`src/rtl/instr_queue.sv`:
```
// rtl/instr_queue.sv - byte-serial instruction assembler feeding a FWFT FIFO
//
// Purpose:
//   Assembles 16-bit instructions from a byte stream (high byte first) and
//   queues them in a 2**ADDR_W entry first-word-fall-through FIFO, issued to
//   the compute unit over a valid/ready handshake.
//
// Ports:
//   clk, rst_n        - clock (rising edge), asynchronous active-low reset
//   ena               - global enable; when low all state holds
//   byte_in, byte_wr  - instruction byte and its strobe
//   flush             - synchronous clear of FIFO, assembler and flags
//   instr_out         - head-of-queue instruction (0 when empty)
//   instr_valid       - instr_out valid (!empty && ena)
//   instr_ready       - consumer accepts instr_out this cycle
//   count/full/empty  - occupancy, 0..DEPTH
//   overflow          - sticky: an instruction was dropped on a full FIFO
//   illegal_cnt       - saturating count of filtered illegal opcodes
//
// Build option:
//   ILLEGAL_OP_FILTER_EN - when defined, instructions with opcode [15:12] >= 8
//   are dropped and counted in illegal_cnt; otherwise illegal_cnt is 0.

module instr_queue #(
  parameter int ADDR_W = 3
) (
  input  logic              clk,
  input  logic              rst_n,
  input  logic              ena,
  input  logic [7:0]        byte_in,
  input  logic              byte_wr,
  input  logic              flush,
  output logic [15:0]       instr_out,
  output logic              instr_valid,
  input  logic              instr_ready,
  output logic [ADDR_W:0]   count,
  output logic              full,
  output logic              empty,
  output logic              overflow,
  output logic [7:0]        illegal_cnt
);

  localparam int              LP_DEPTH_I = 2 ** ADDR_W;
  localparam logic [ADDR_W:0] LP_DEPTH   = {1'b1, {ADDR_W{1'b0}}};

  typedef enum logic {
    HI_WAIT = 1'b0,
    LO_WAIT = 1'b1
  } state_t;

  state_t              r_state;
  state_t              w_state_nxt;
  logic [7:0]          r_hi;
  logic [15:0]         r_mem [LP_DEPTH_I];
  logic [ADDR_W-1:0]   r_wptr;
  logic [ADDR_W-1:0]   r_rptr;
  logic [ADDR_W:0]     r_count;
  logic                r_overflow;

  logic                w_flush;
  logic                w_wr;
  logic                w_pop;
  logic [15:0]         w_word;
  logic                w_asm_done;
  logic                w_illegal;
  logic                w_push_req;
  logic                w_push;
  logic                w_drop;

  // Flush outranks everything, so a byte or pop on the flush edge is ignored.
  assign w_flush    = ena && flush;
  assign w_wr       = ena && byte_wr && !flush;
  assign w_pop      = instr_valid && instr_ready && !flush;
  assign w_word     = {r_hi, byte_in};
  assign w_asm_done = w_wr && (r_state == LO_WAIT);
  assign w_push_req = w_asm_done && !w_illegal;
  // A full FIFO still accepts a push when the head leaves on the same edge.
  assign w_push     = w_push_req && (!full || w_pop);
  assign w_drop     = w_push_req && full && !w_pop;

  // Assembler next-state
  always_comb begin
    w_state_nxt = r_state;
    if (w_wr) begin
      case (r_state)
        HI_WAIT: w_state_nxt = LO_WAIT;
        LO_WAIT: w_state_nxt = HI_WAIT;
        default: w_state_nxt = HI_WAIT;
      endcase
    end
  end

  always_ff @(posedge clk or negedge rst_n) begin
    if (!rst_n) begin
      r_state <= HI_WAIT;
      r_hi    <= 8'h00;
    end else if (w_flush) begin
      r_state <= HI_WAIT;
      r_hi    <= 8'h00;
    end else begin
      r_state <= w_state_nxt;
      if (w_wr && (r_state == HI_WAIT)) begin
        r_hi <= byte_in;
      end
    end
  end

  // Storage is not reset; it is only visible through instr_out when non-empty.
  always_ff @(posedge clk) begin
    if (w_push) begin
      r_mem[r_wptr] <= w_word;
    end
  end

  always_ff @(posedge clk or negedge rst_n) begin
    if (!rst_n) begin
      r_wptr     <= '0;
      r_rptr     <= '0;
      r_count    <= '0;
      r_overflow <= 1'b0;
    end else if (w_flush) begin
      r_wptr     <= '0;
      r_rptr     <= '0;
      r_count    <= '0;
      r_overflow <= 1'b0;
    end else begin
      if (w_push) begin
        r_wptr <= r_wptr + 1'b1;
      end
      if (w_pop) begin
        r_rptr <= r_rptr + 1'b1;
      end
      case ({w_push, w_pop})
        2'b10:   r_count <= r_count + 1'b1;
        2'b01:   r_count <= r_count - 1'b1;
        default: r_count <= r_count;
      endcase
      if (w_drop) begin
        r_overflow <= 1'b1;
      end
    end
  end

`ifdef ILLEGAL_OP_FILTER_EN
  logic [7:0] r_illegal_cnt;

  // Opcode >= 4'b1000 is exactly "bit 15 set".
  assign w_illegal = w_word[15];

  always_ff @(posedge clk or negedge rst_n) begin
    if (!rst_n) begin
      r_illegal_cnt <= 8'h00;
    end else if (w_flush) begin
      r_illegal_cnt <= 8'h00;
    end else if (w_asm_done && w_illegal && (r_illegal_cnt != 8'hFF)) begin
      r_illegal_cnt <= r_illegal_cnt + 8'h01;
    end
  end

  assign illegal_cnt = r_illegal_cnt;
`else
  assign w_illegal   = 1'b0;
  assign illegal_cnt = 8'h00;
`endif

  assign count       = r_count;
  assign empty       = (r_count == '0);
  assign full        = (r_count == LP_DEPTH);
  assign overflow    = r_overflow;
  assign instr_valid = !empty && ena;
  assign instr_out   = empty ? 16'h0000 : r_mem[r_rptr];

endmodule

```
`config.mk`:
```
export PLATFORM = asap7
export DESIGN_NAME = instr_queue
export DESIGN_NICKNAME = d
export VERILOG_FILES = /design/src/rtl/instr_queue.sv
export SDC_FILE = /design/constraint.sdc
export NUM_CORES = 1
export LEC_CHECK = 0
export ABC_AREA = 1
export CELL_PAD_IN_SITES_DETAIL_PLACEMENT = 1
export CELL_PAD_IN_SITES_GLOBAL_PLACEMENT = 1
export CORE_MARGIN = 0.5
export CORE_UTILIZATION = 35
export CORNER = TC
export CTS_CLUSTER_SIZE = 25
export DETAILED_ROUTE_END_ITERATION = 12
export DONT_BUFFER_PORTS = 1
export MAX_ROUTING_LAYER = M5
export PLACE_DENSITY_LB_ADDON = 0.08
export SLEW_MARGIN = 20
export SYNTH_ARGS = -nofsm -noshare
export SYNTH_HDL_FRONTEND = slang
export SYNTH_SLANG_ARGS = --single-unit
```
`constraint.sdc`:
```
# times in ps, capacitances in fF
create_clock -name clk -period 1050 [get_ports clk]
set_clock_uncertainty 10 [all_clocks]
set_input_delay 157.5 -clock clk [delete_from_list [all_inputs] [get_ports clk]]
set_output_delay 157.5 -clock clk [all_outputs]
set_load 1 [all_outputs]
```
==> Flow_metrics.wiki, run 1 <==
{| class="wikitable"
! Metric !! Value
|-
| Clock Sinks || 148
|-
| Hold violation count in the final report || 0
|-
| Crit path launch type || register
|-
| Post-layout min period || 654 ps
|-
| Antenna diode instance count || 0
|-
| Final total negative setup slack || 0 ps
|-
| Period utilization || 62.3%
|-
| Antenna Violating Nets Remaining || 0
|-
| Mapped Area || 112 sq um
|-
| CTS Buffer Depth || 2
|-
| Capture point of the critical path || instr_out[1]
|-
| Post-DP HPWL || 1.79 mm
|-
| Y dimension of the die || 18.9 um
|-
| Cell class contributing the biggest share of worst-path delay || buffers and inverters
|-
| CP dominant cell by count || AO21x1_ASAP7_75t_R
|-
| CTS tree || done
|-
| Port buffer count || 0
|-
| Vias in the first global route || 7,804
|-
| Dominant cells by area after synthesis || DFFHQNx1_ASAP7_75t_R 33%, AO21x1_ASAP7_75t_R 16%, OR3x1_ASAP7_75t_R 12%
|-
| Post-cts gate resize count || 0
|-
| Buffers plus inverters on the worst setup path || 2
|-
| Transition time at the pin with the least slew margin || 232 ps
|-
| Most area-hungry cell type in the Yosys netlist || DFFHQNx1_ASAP7_75t_R
|-
| Largest family of logic cells by synthesized area || simple AND/OR/NAND/NOR gates
|-
| CTS HTree Levels || 4
|-
| WL M2 || 1.35 mm
|-
| Placed inst area || 112 sq um
|-
| Global routing usage summed across all routing layers || 13.5%
|-
| Leading cell types in the layout, fill and taps excluded || 203 x AO21x1_ASAP7_75t_R, 148 x OR3x1_ASAP7_75t_R, 143 x NAND2x1_ASAP7_75t_R
|-
| Slowest library cell on the worst path || DFFASRHQNx1_ASAP7_75t_R
|-
| Setup-failing EPs final || 0
|-
| Proportion of layout cells with a drive suffix above 1 || 11.9%
|-
| Max-slew headroom at the worst pin || 27.6%
|-
| M3 wire length || 1.50 mm
|-
| Power density cells || 4570 mW/mm^2
|-
| Die W || 18.9 um
|-
| Gp weighted congestion || 0.569
|-
| Max_cap viols || 0
|-
| DRC marker count from the first detailed-route iteration || 205
|-
| Clock root buffer || BUFx4_ASAP7_75t_R
|-
| Simple-gate portion of the synthesized area || 27.7%
|-
| Count of different cell masters after synthesis || 29
|-
| I/O Pins || 46
|-
| Highest ir drop seen on vdd || 1.19 mV
|-
| Post-Synthesis Cells || 903
|-
| CP Capture Type || primary output
|-
| Setup repair after global routing missed its margin || no
|-
| Largest net degree at the start of global routing || 51
|-
| First-pass GRT wire length || 4.50 mm
|-
| Most common library cell in the layout ignoring fill and taps || AO21x1_ASAP7_75t_R
|-
| Post-CTS Setup Repair Bufs || 0
|-
| Total stage count of the critical path || 6
|-
| Clock-pin slew on the worst setup and hold paths || 16 ps
|-
| Count of TritonRoute iterations in the first routing pass || 4
|-
| Share of the synthesized area in the top cell type || 33.2%
|-
| Residual DRC || 0
|-
| Maximum fanout count along the critical path || 23
|-
| Startpoint of the lowest-slack register-to-register path || count[0]$_DFFE_PN0P_
|-
| Reg2reg setup slack || 558 ps
|-
| Filler Cells Inserted || 1,859
|-
| Wire per inst || 3.02 um
|-
| Cell Rows || 66
|-
| Mean instance size in the synthesized netlist || 0.124 sq um
|-
| Worst hold-check path type || in2async
|-
| Routing layer with the top usage in global route || M2
|-
| Start point of the critical path || r_rptr[1]$_DFFE_PN0P_
|-
| Outcome || completed
|-
| Total count of max-transition violations in the final report || 0
|-
| Fmax || 1530 MHz
|-
| Kind of critical path || reg2out
|-
| Cell Chain, Critical Path || INVx1, BUFx3, AO21x1, AO21x1, OA211x2, NOR2x1
|-
| Hold Slack || 37.4 ps
|-
| Number of warnings reported in the yosys synthesis log || 1
|-
| Clk Latency, worst-skew pair || 85 ps
|-
| Compound-cell area share of the yosys netlist || 24.5%
|-
| Placeable core region || 319 sq um
|-
| Sum of routed wire length over all layers || 3.07 mm
|-
| Asr flop ratio synth || 13.5%
|-
| M3 track demand over resource in global routing || 20.9%
|-
| Terminus of the critical flop-to-flop path || r_mem[6][3]$_DFFE_PP_
|-
| Total congestion overflow after global routing || 0
|-
| Total Die Area || 358 sq um
|-
| Final total power || 0.533 mW
|-
| Number of vias per cell || 8.02
|-
| R2R cell count || 9
|-
| M4 GRT Util || 2.38%
|-
| Static Leak || 102 nW
|-
| Top_reg_cell synth || DFFHQNx1_ASAP7_75t_R
|-
| Sequential share of the synthesized area || 40.0%
|-
| Post-route design area || 117 sq um
|-
| Post-synthesis adder-cell area fraction || 0.182%
|-
| Global routing usage on M2 || 25.0%
|-
| Post-synthesis share of cell area spent on xor and xnor gates || 0.143%
|-
| Number of buffers added by the clock tree synthesis step || 17
|-
| Post-synthesis to final-layout area growth || 3.72%
|-
| Final net count || 887
|-
| Worst path required time || 883 ps
|-
| Max stage delay on crit path || 127 ps
|-
| M4 wirelength from detailed routing || 168 um
|-
| Post-CTS Hold Buffers || 0
|-
| Post-synthesis sequential element count || 148
|-
| Arrival time of the worst setup path || 487 ps
|-
| Vias after detailed routing || 8,145
|-
| Effective utilization at floorplan || 35.3%
|}
==> power by group <==
group / internal, mW / switching, mW
registers: 0.203 / 0.0199
clock network: 0.0805 / 0.0669
logic: 0.0742 / 0.0886
total: 0.357 / 0.175
==> synth_stat cells (8+ instances only) <==
master / instances
AND3x1_ASAP7_75t_R: 17
AO21x1_ASAP7_75t_R: 203
AOI221x1_ASAP7_75t_R: 10
BUFx2_ASAP7_75t_R: 78
DFFASRHQNx1_ASAP7_75t_R: 20
DFFHQNx1_ASAP7_75t_R: 128
INVx1_ASAP7_75t_R: 36
NAND2x1_ASAP7_75t_R: 143
NOR2x1_ASAP7_75t_R: 21
OA21x2_ASAP7_75t_R: 39
OAI21x1_ASAP7_75t_R: 9
OAI22x1_ASAP7_75t_R: 8
OR3x1_ASAP7_75t_R: 148
==> area by class of cell <==
type | instances | area [sq um] | share of cell area (%)
clock inverters | 8 | 0.612 | 0.525
tie cells | 28 | 1.22 | 1.05
inverters | 38 | 1.78 | 1.53
flip-flops and latches | 148 | 44.9 | 38.5
clock buffers | 23 | 4.07 | 3.49
multi-input cells | 629 | 59.0 | 50.6
well taps | 132 | 3.85 | 3.30
repair buffers | 10 | 1.11 | 0.951
==> through the flow <==
step	util [%]	worst slack [ps]	cells
final	36.6	396	1016
after global routing	36.6	374	1016
after CTS	36.5	394	1014
after detailed placement	35.0	489	983
after global placement	34.9	496	981
after floorplan	-	616	929
==> worst min path at each step <==
stage	from	endpoint	slack, ps	cells after the start
after floorplan	r_mem[2][10]$_DFFE_PP_	r_mem[2][10]$_DFFE_PP_	50	2
after global placement	r_mem[3][6]$_DFFE_PP_	r_mem[3][6]$_DFFE_PP_	51	2
after detailed placement	r_mem[2][8]$_DFFE_PP_	r_mem[2][8]$_DFFE_PP_	52	2
after CTS	rst_n	count[0]$_DFFE_PN0P_	33	0
after global routing	rst_n	count[1]$_DFFE_PN0P_	30	0
final	rst_n	count[0]$_DFFE_PN0P_	37	0
==> cell families after synthesis <==
logic type / after synthesis
and+or+nand+nor: 346
AOI/OAI and AO/OA: 281
DFF: 148
buffers and inverters: 124
other: 2
xor gates and xnor gates: 1
adders and majority gates: 1
==> flip-flops by register name, summed over array words and instances, names as in the netlist <==
| register | cells |
|---|---|
| r_hi | 8 |
| overflow | 1 |
| r_wptr | 3 |
| r_state | 1 |
| r_rptr | 3 |
| count | 4 |
| r_mem | 128 |
==> routing by layer <==
metal	part of all wire [%]	vias up
M7	0	-
M6	0	0
M5	1.8	0
M4	5.5	47
M3	49	321
M2	44	4790
M1	-	2987
(Power assumes the default switching activity.)
==> run 2: changes to the inputs <==
- clock period: 1050 -> 580 ps (I/O delays scaled with it)
==> run 2 against run 1 <==
Effect of this change: setup slack lost 340 ps; global-route usage is 0.46 points lower; clock power increased by 90%; first-iteration DRC count is 32% lower; register-to-register slack worse by 410 ps; largest cell class unchanged; largest power group unchanged.
==> Flow_metrics.wiki, run 2 (synthesis results as in run 1) <==
{| class="wikitable"
! Metric !! Value
|-
| Clock Sinks || 148 (unchanged)
|-
| Total congestion overflow after global routing || 0 (unchanged)
|-
| Startpoint of the lowest-slack register-to-register path || count[0]$_DFFE_PN0P_ (unchanged)
|-
| Total Die Area || 358 sq um (unchanged)
|-
| First-pass GRT wire length || 4.40 mm (was 4.50 mm)
|-
| Final total power || 0.975 mW (was 0.533 mW)
|-
| Largest net degree at the start of global routing || 51 (unchanged)
|-
| Clock-pin slew on the worst setup and hold paths || 17 ps (was 16 ps)
|-
| Antenna diode instance count || 0 (unchanged)
|-
| Antenna Violating Nets Remaining || 0 (unchanged)
|-
| DRC marker count from the first detailed-route iteration || 140 (was 205)
|-
| Highest ir drop seen on vdd || 2.22 mV (was 1.19 mV)
|-
| Die W || 18.9 um (unchanged)
|-
| Post-DP HPWL || 1.76 mm (was 1.79 mm)
|-
| Max stage delay on crit path || 119 ps (was 127 ps)
|-
| Flip-flop count of the largest register, all copies and words added || 128 (unchanged)
|-
| Outcome || completed (unchanged)
|-
| Y dimension of the die || 18.9 um (unchanged)
|-
| Final total negative setup slack || 0 ps (unchanged)
|-
| CP dominant cell by count || OA21x2_ASAP7_75t_R (was AO21x1_ASAP7_75t_R)
|-
| Kind of critical path || reg2out (unchanged)
|-
| Register name with the most flops || r_mem (unchanged)
|-
| Worst path required time || 483 ps (was 883 ps)
|-
| I/O Pins || 46 (unchanged)
|-
| Setup repair after global routing missed its margin || no (unchanged)
|-
| Arrival time of the worst setup path || 428 ps (was 487 ps)
|-
| Vias after detailed routing || 8,008 (was 8,145)
|-
| Port buffer count || 0 (unchanged)
|-
| Placeable core region || 319 sq um (unchanged)
|-
| Slowest library cell on the worst path || INVx1_ASAP7_75t_R (was DFFASRHQNx1_ASAP7_75t_R)
|-
| Cell Rows || 66 (unchanged)
|-
| Effective utilization at floorplan || 35.3% (unchanged)
|-
| Count of TritonRoute iterations in the first routing pass || 4 (unchanged)
|-
| Transition time at the pin with the least slew margin || 232 ps (about the same)
|-
| CP Capture Type || primary output (unchanged)
|-
| R2R cell count || 8 (was 9)
|-
| Static Leak || 104 nW (was 102 nW)
|-
| M3 wire length || 1.50 mm (about the same)
|-
| Final net count || 892 (was 887)
|-
| WL M2 || 1.25 mm (was 1.35 mm)
|-
| Period utilization || 90.4%
|-
| Max-slew headroom at the worst pin || 27.6% (about the same)
|-
| CTS HTree Levels || 4 (unchanged)
|-
| Crit path launch type || register (unchanged)
|-
| Vias in the first global route || 7,856 (was 7,804)
|-
| CTS tree || done (unchanged)
|-
| Post-synthesis to final-layout area growth || 4.48% (was 3.72%)
|-
| CTS Buffer Depth || 2 (unchanged)
|-
| Proportion of layout cells with a drive suffix above 1 || 12.4% (was 11.9%)
|-
| Clock root buffer || BUFx4_ASAP7_75t_R (unchanged)
|-
| Setup-failing EPs final || 0 (unchanged)
|-
| Terminus of the critical flop-to-flop path || r_wptr[1]$_DFFE_PN0P_ (was r_mem[6][3]$_DFFE_PP_)
|-
| Sum of routed wire length over all layers || 2.94 mm (was 3.07 mm)
|-
| Total count of max-transition violations in the final report || 0 (unchanged)
|-
| M4 wirelength from detailed routing || 163 um (was 168 um)
|-
| Clk Latency, worst-skew pair || 86 ps (was 85 ps)
|-
| Number of vias per cell || 7.84 (was 8.02)
|-
| Worst hold-check path type || in2async (unchanged)
|-
| Max_cap viols || 0 (unchanged)
|-
| Post-layout min period || 525 ps
|-
| Power density cells || 8310 mW/mm^2 (was 4570 mW/mm^2)
|-
| Number of buffers added by the clock tree synthesis step || 17 (unchanged)
|-
| Global routing usage summed across all routing layers || 13.1% (was 13.5%)
|-
| Most common library cell in the layout ignoring fill and taps || AO21x1_ASAP7_75t_R (unchanged)
|-
| Gp weighted congestion || 0.556 (was 0.569)
|-
| Maximum fanout count along the critical path || 18 (was 23)
|-
| Post-cts gate resize count || 0 (unchanged)
|-
| Hold violation count in the final report || 0 (unchanged)
|-
| Fmax || 1910 MHz
|-
| Leading cell types in the layout, fill and taps excluded || 203 x AO21x1_ASAP7_75t_R, 148 x OR3x1_ASAP7_75t_R, 143 x NAND2x1_ASAP7_75t_R (unchanged)
|-
| Wire per inst || 2.88 um (was 3.02 um)
|-
| Residual DRC || 0 (unchanged)
|-
| Cell Chain, Critical Path || INVx1, OA21x2, OA21x2, AO21x1, NOR2x1 (was INVx1, BUFx3, AO21x1, AO21x1, OA211x2, NOR2x1)
|-
| Reg2reg setup slack || 144 ps (was 558 ps)
|}
run 2: cell types whose count changed in the layout (fill, tap and decap cells not counted):
cell | before | now
BUFx10_ASAP7_75t_R | 17 | 16
INVx4_ASAP7_75t_R | 2 | 4
INVx2_ASAP7_75t_R | 2 | 1
INVx3_ASAP7_75t_R | 7 | 2
BUFx4f_ASAP7_75t_R | 3 | 0
INVx5_ASAP7_75t_R | 1 | 5
BUFx3_ASAP7_75t_R | 6 | 9
CKINVDCx6p67_ASAP7_75t_R | 0 | 1
INVx1_ASAP7_75t_R | 34 | 35
INVx6_ASAP7_75t_R | 0 | 5
run 2: timing repair:
item | in CTS | in global routing
hold endpoints to repair | 20 | 0
hold buffers | 2 | 0
setup buffers | 0 | 0
run 2: layer usage:
metal,up-vias,share of wire [%],track usage (%)
M4,37,5.5,2.64
M3,277,51,21.3
M1,2998,-,-
M7,-,0,-
M5,0,0.92,1.54
M6,0,0,-
M2,4696,42,23.1
run 2: worst max-delay path, delay by kind of cell, from the launching register on:
kind                   cells  cell delay, ps
buffers and inverters      1             119
DFF                        1             113
AOI/OAI and AO/OA          3              87
and+or+nand+nor            1              16
run 2: how the worst max path moves through the flow:
stage / startpoint / endpoint / depth (start not counted)
final: r_rptr[2]$_DFFE_PN0P_ / instr_out[1] / 5
after global routing: r_rptr[2]$_DFFE_PN0P_ / instr_out[1] / 5
after CTS: r_rptr[2]$_DFFE_PN0P_ / instr_out[1] / 5
after detailed placement: r_rptr[2]$_DFFE_PN0P_ / instr_out[1] / 5
after global placement: r_rptr[2]$_DFFE_PN0P_ / instr_out[1] / 5
after floorplan: flush / count[2]$_DFFE_PN0P_ / 10
run 2: layout make-up:
cell class	instances	area, sq um
fill	1835	201
multi-input combinational	629	59.0
sequential	148	44.9
tap	132	3.85
clock buffer	17	3.37
clock inverter	15	1.76
inverter	38	1.76
timing repair buffer	15	1.52
tie	28	1.22
run 2: power breakdown:
group | leakage, nW | internal (mW) | switching (mW) | total [mW]
Sequential | 30.7 | 0.366 | 0.0333 | 0.400
Clock | 6.97 | 0.136 | 0.142 | 0.279
Combinational | 66.1 | 0.132 | 0.165 | 0.297
run 2: through the flow:
step | instances | setup slack (ps) | hold slack, ps | instance area, sq um | util, %
6_report | 1022 | 55.5 | 15.2 | 117 | 36.9
2_1_floorplan | 929 | 216 | 49.9 | 113 | -
4_1_cts | 1020 | 47.2 | 11.4 | 117 | 36.8
5_1_grt | 1022 | 31.1 | 11.9 | 117 | 36.9
3_5_place_dp | 986 | 145 | 51.7 | 112 | 35.1
3_3_place_gp | 984 | 142 | 51.3 | 112 | 35.0
==> run 3: changes to the inputs <==
- CTS_BUF_LIST: unset -> BUFx8_ASAP7_75t_R
==> run 3 against run 2 <==
Effect of this change: fmax increased by 4.1%; clock power fell by 9.7%; wire length is 0.14% lower; via count shrank 0.41%; sequential share of layout area rose by 0.15 points; sequential power barely moved; critical path depth is the same; hold slack improved by 4.6 ps; first-iteration DRC count rose by 11%; cell count barely moved; critical path type unchanged; largest cell class unchanged; largest power group unchanged.
==> Flow_metrics.wiki, run 3 (synthesis results as in run 1) <==
{| class="wikitable"
! Metric !! Value
|-
| Cell Chain, Critical Path || INVx1, OA21x2, OA21x2, AO21x1, NOR2x1 (unchanged)
|-
| CTS HTree Levels || 4 (unchanged)
|-
| Proportion of layout cells with a drive suffix above 1 || 12.3% (was 12.4%)
|-
| Global routing usage summed across all routing layers || 13.1% (about the same)
|-
| Max stage delay on crit path || 118 ps (was 119 ps)
|-
| Clk Latency, worst-skew pair || 65 ps (was 86 ps)
|-
| Vias after detailed routing || 7,975 (was 8,008)
|-
| First-pass GRT wire length || 4.40 mm (about the same)
|-
| Die W || 18.9 um (unchanged)
|-
| Total count of max-transition violations in the final report || 0 (unchanged)
|-
| Flip-flop count of the largest register, all copies and words added || 128 (unchanged)
|-
| Count of TritonRoute iterations in the first routing pass || 4 (unchanged)
|-
| Buffers plus inverters on the worst setup path || 1 (unchanged)
|-
| Post-layout min period || 504 ps (was 525 ps)
|-
| Kind of critical path || reg2out (unchanged)
|-
| Port buffer count || 0 (unchanged)
|-
| Post-route design area || 117 sq um (about the same)
|-
| Register Area || 44.9 sq um (unchanged)
|-
| Power density cells || 8110 mW/mm^2 (was 8310 mW/mm^2)
|-
| Total congestion overflow after global routing || 0 (unchanged)
|-
| Sum of routed wire length over all layers || 2.94 mm (about the same)
|-
| Number of vias per cell || 7.81 (was 7.84)
|-
| Placed inst area || 112 sq um (unchanged)
|-
| Transition time at the pin with the least slew margin || 234 ps (was 232 ps)
|-
| Gp weighted congestion || 0.556 (unchanged)
|-
| Max-slew headroom at the worst pin || 27.0% (was 27.6%)
|-
| Post-DP HPWL || 1.76 mm (unchanged)
|-
| CTS Buffer Depth || 2 (unchanged)
|-
| Static Leak || 103 nW (was 104 nW)
|-
| Antenna Violating Nets Remaining || 0 (unchanged)
|-
| Area taken by multi-input logic gates || 59.0 sq um (unchanged)
|-
| Antenna diode instance count || 0 (unchanged)
|-
| Clock-pin slew on the worst setup and hold paths || 18 ps (was 17 ps)
|-
| CP dominant cell by count || OA21x2_ASAP7_75t_R (unchanged)
|-
| Register name with the most flops || r_mem (unchanged)
|-
| Max_cap viols || 0 (unchanged)
|-
| Slowest library cell on the worst path || INVx1_ASAP7_75t_R (unchanged)
|-
| Final total power || 0.948 mW (was 0.975 mW)
|-
| Worst hold-check path type || in2async (unchanged)
|-
| DRC marker count from the first detailed-route iteration || 155 (was 140)
|-
| Setup repair after global routing missed its margin || no (unchanged)
|-
| Wire per inst || 2.88 um (about the same)
|-
| Post-cts gate resize count || 0 (unchanged)
|-
| Highest ir drop seen on vdd || 1.99 mV (was 2.22 mV)
|-
| Filler Cells Inserted || 1,845 (was 1,835)
|-
| Residual DRC || 0 (unchanged)
|-
| CP Capture Type || primary output (unchanged)
|-
| Vias in the first global route || 7,875 (was 7,856)
|-
| Hold violation count in the final report || 0 (unchanged)
|-
| Effective utilization at floorplan || 35.3% (unchanged)
|-
| Largest net degree at the start of global routing || 51 (unchanged)
|-
| Setup-failing EPs final || 0 (unchanged)
|-
| I/O Pins || 46 (unchanged)
|-
| Arrival time of the worst setup path || 407 ps (was 428 ps)
|-
| Worst setup slack after placement || 145 ps (unchanged)
|-
| Y dimension of the die || 18.9 um (unchanged)
|-
| Cell class contributing the biggest share of worst-path delay || buffers and inverters (unchanged)
|-
| Worst path required time || 483 ps (about the same)
|-
| Final total negative setup slack || 0 ps (unchanged)
|-
| Outcome || completed (unchanged)
|-
| Leading cell types in the layout, fill and taps excluded || 203 x AO21x1_ASAP7_75t_R, 148 x OR3x1_ASAP7_75t_R, 143 x NAND2x1_ASAP7_75t_R (unchanged)
|-
| Final net count || 891 (was 892)
|-
| Placeable core region || 319 sq um (unchanged)
|-
| Clock root buffer || BUFx8_ASAP7_75t_R (was BUFx4_ASAP7_75t_R)
|-
| Total Die Area || 358 sq um (unchanged)
|-
| Fmax || 1990 MHz (was 1910 MHz)
|-
| Number of buffers added by the clock tree synthesis step || 17 (unchanged)
|-
| Clock Sinks || 148 (unchanged)
|-
| Most common library cell in the layout ignoring fill and taps || AO21x1_ASAP7_75t_R (unchanged)
|-
| Hold Slack || 19.7 ps (was 15.2 ps)
|-
| Period utilization || 86.8% (was 90.4%)
|-
| Cell Rows || 66 (unchanged)
|-
| Maximum fanout count along the critical path || 18 (unchanged)
|-
| CTS tree || done (unchanged)
|-
| Crit path setup slack, layout || 76.4 ps (was 55.5 ps)
|-
| Post-synthesis to final-layout area growth || 4.06% (was 4.48%)
|-
| Crit path launch type || register (unchanged)
|}
==> run 3: cell types whose count changed in the layout (fill, tap and decap cells not counted) <==
cell and change:
BUFx8_ASAP7_75t_R +17, BUFx10_ASAP7_75t_R -16, BUFx2_ASAP7_75t_R -1, BUFx4_ASAP7_75t_R -1
==> run 3: cell type report <==
cell class,count,share of cell area [%]
multi-input cells,629,50.5
flip-flops and latches,148,38.4
well taps,132,3.29
clock buffers,17,2.54
clock inverters,15,1.51
inverters,38,1.51
repair buffers,14,1.23
tie cells,28,1.05
==> run 3: path summary, 6_finish.rpt <==
path | startpoint | slack, ps | depth (start not counted) | end
setup / recovery | r_rptr[2]$_DFFE_PN0P_ | 76 | 5 | instr_out[1]
hold / removal | rst_n | 20 | 1 | count[1]$_DFFE_PN0P_
setup reg to reg | count[0]$_DFFE_PN0P_ | 143 | 8 | r_wptr[1]$_DFFE_PN0P_
hold reg to reg | r_mem[3][0]$_DFFE_PP_ | 52 | 2 | r_mem[3][0]$_DFFE_PP_
max in group asynchronous | rst_n | 509 | 1 | r_hi[2]$_DFFE_PN0P_
min in group clk | byte_in[0] | 43 | 2 | r_hi[0]$_DFFE_PN0P_
==> run 3: per-stage QoR <==
step | utilization [%] | cells
3_3_place_gp | 35.0 | 984
3_5_place_dp | 35.1 | 986
4_1_cts | 36.6 | 1019
5_1_grt | 36.7 | 1021
2_1_floorplan | - | 929
6_report | 36.7 | 1021
==> run 3: worst register-to-register path, delay by kind of cell, from the launching register on <==
kind                   cells  stage delay (ps)
buffers and inverters      2               85
AO/OA/AOI/OAI              1               24
flip-flops                 1               84
AND/OR/NAND/NOR            5              215
==> run 3: timing repair <==
item	in CTS	in global routing
hold buffers	1	0
setup buffers	0	0
setup endpoints to repair	0	0
hold endpoints to repair	20	0
==> run 3: report_power, final <==
part	internal, mW	switching (mW)
logic	0.132	0.165
registers	0.365	0.0333
clock network	0.115	0.137
total	0.612	0.336
==> run 3: metal layers <==
layer | global-route usage [%] | vias to the layer above | wire length [um]
M4 | 2.64 | 46 | 158
M6 | - | 0 | 0
M2 | 23.1 | 4654 | 1250
M7 | - | - | 0
M1 | - | 2996 | -
M5 | 1.61 | 0 | 34
M3 | 21.3 | 279 | 1500
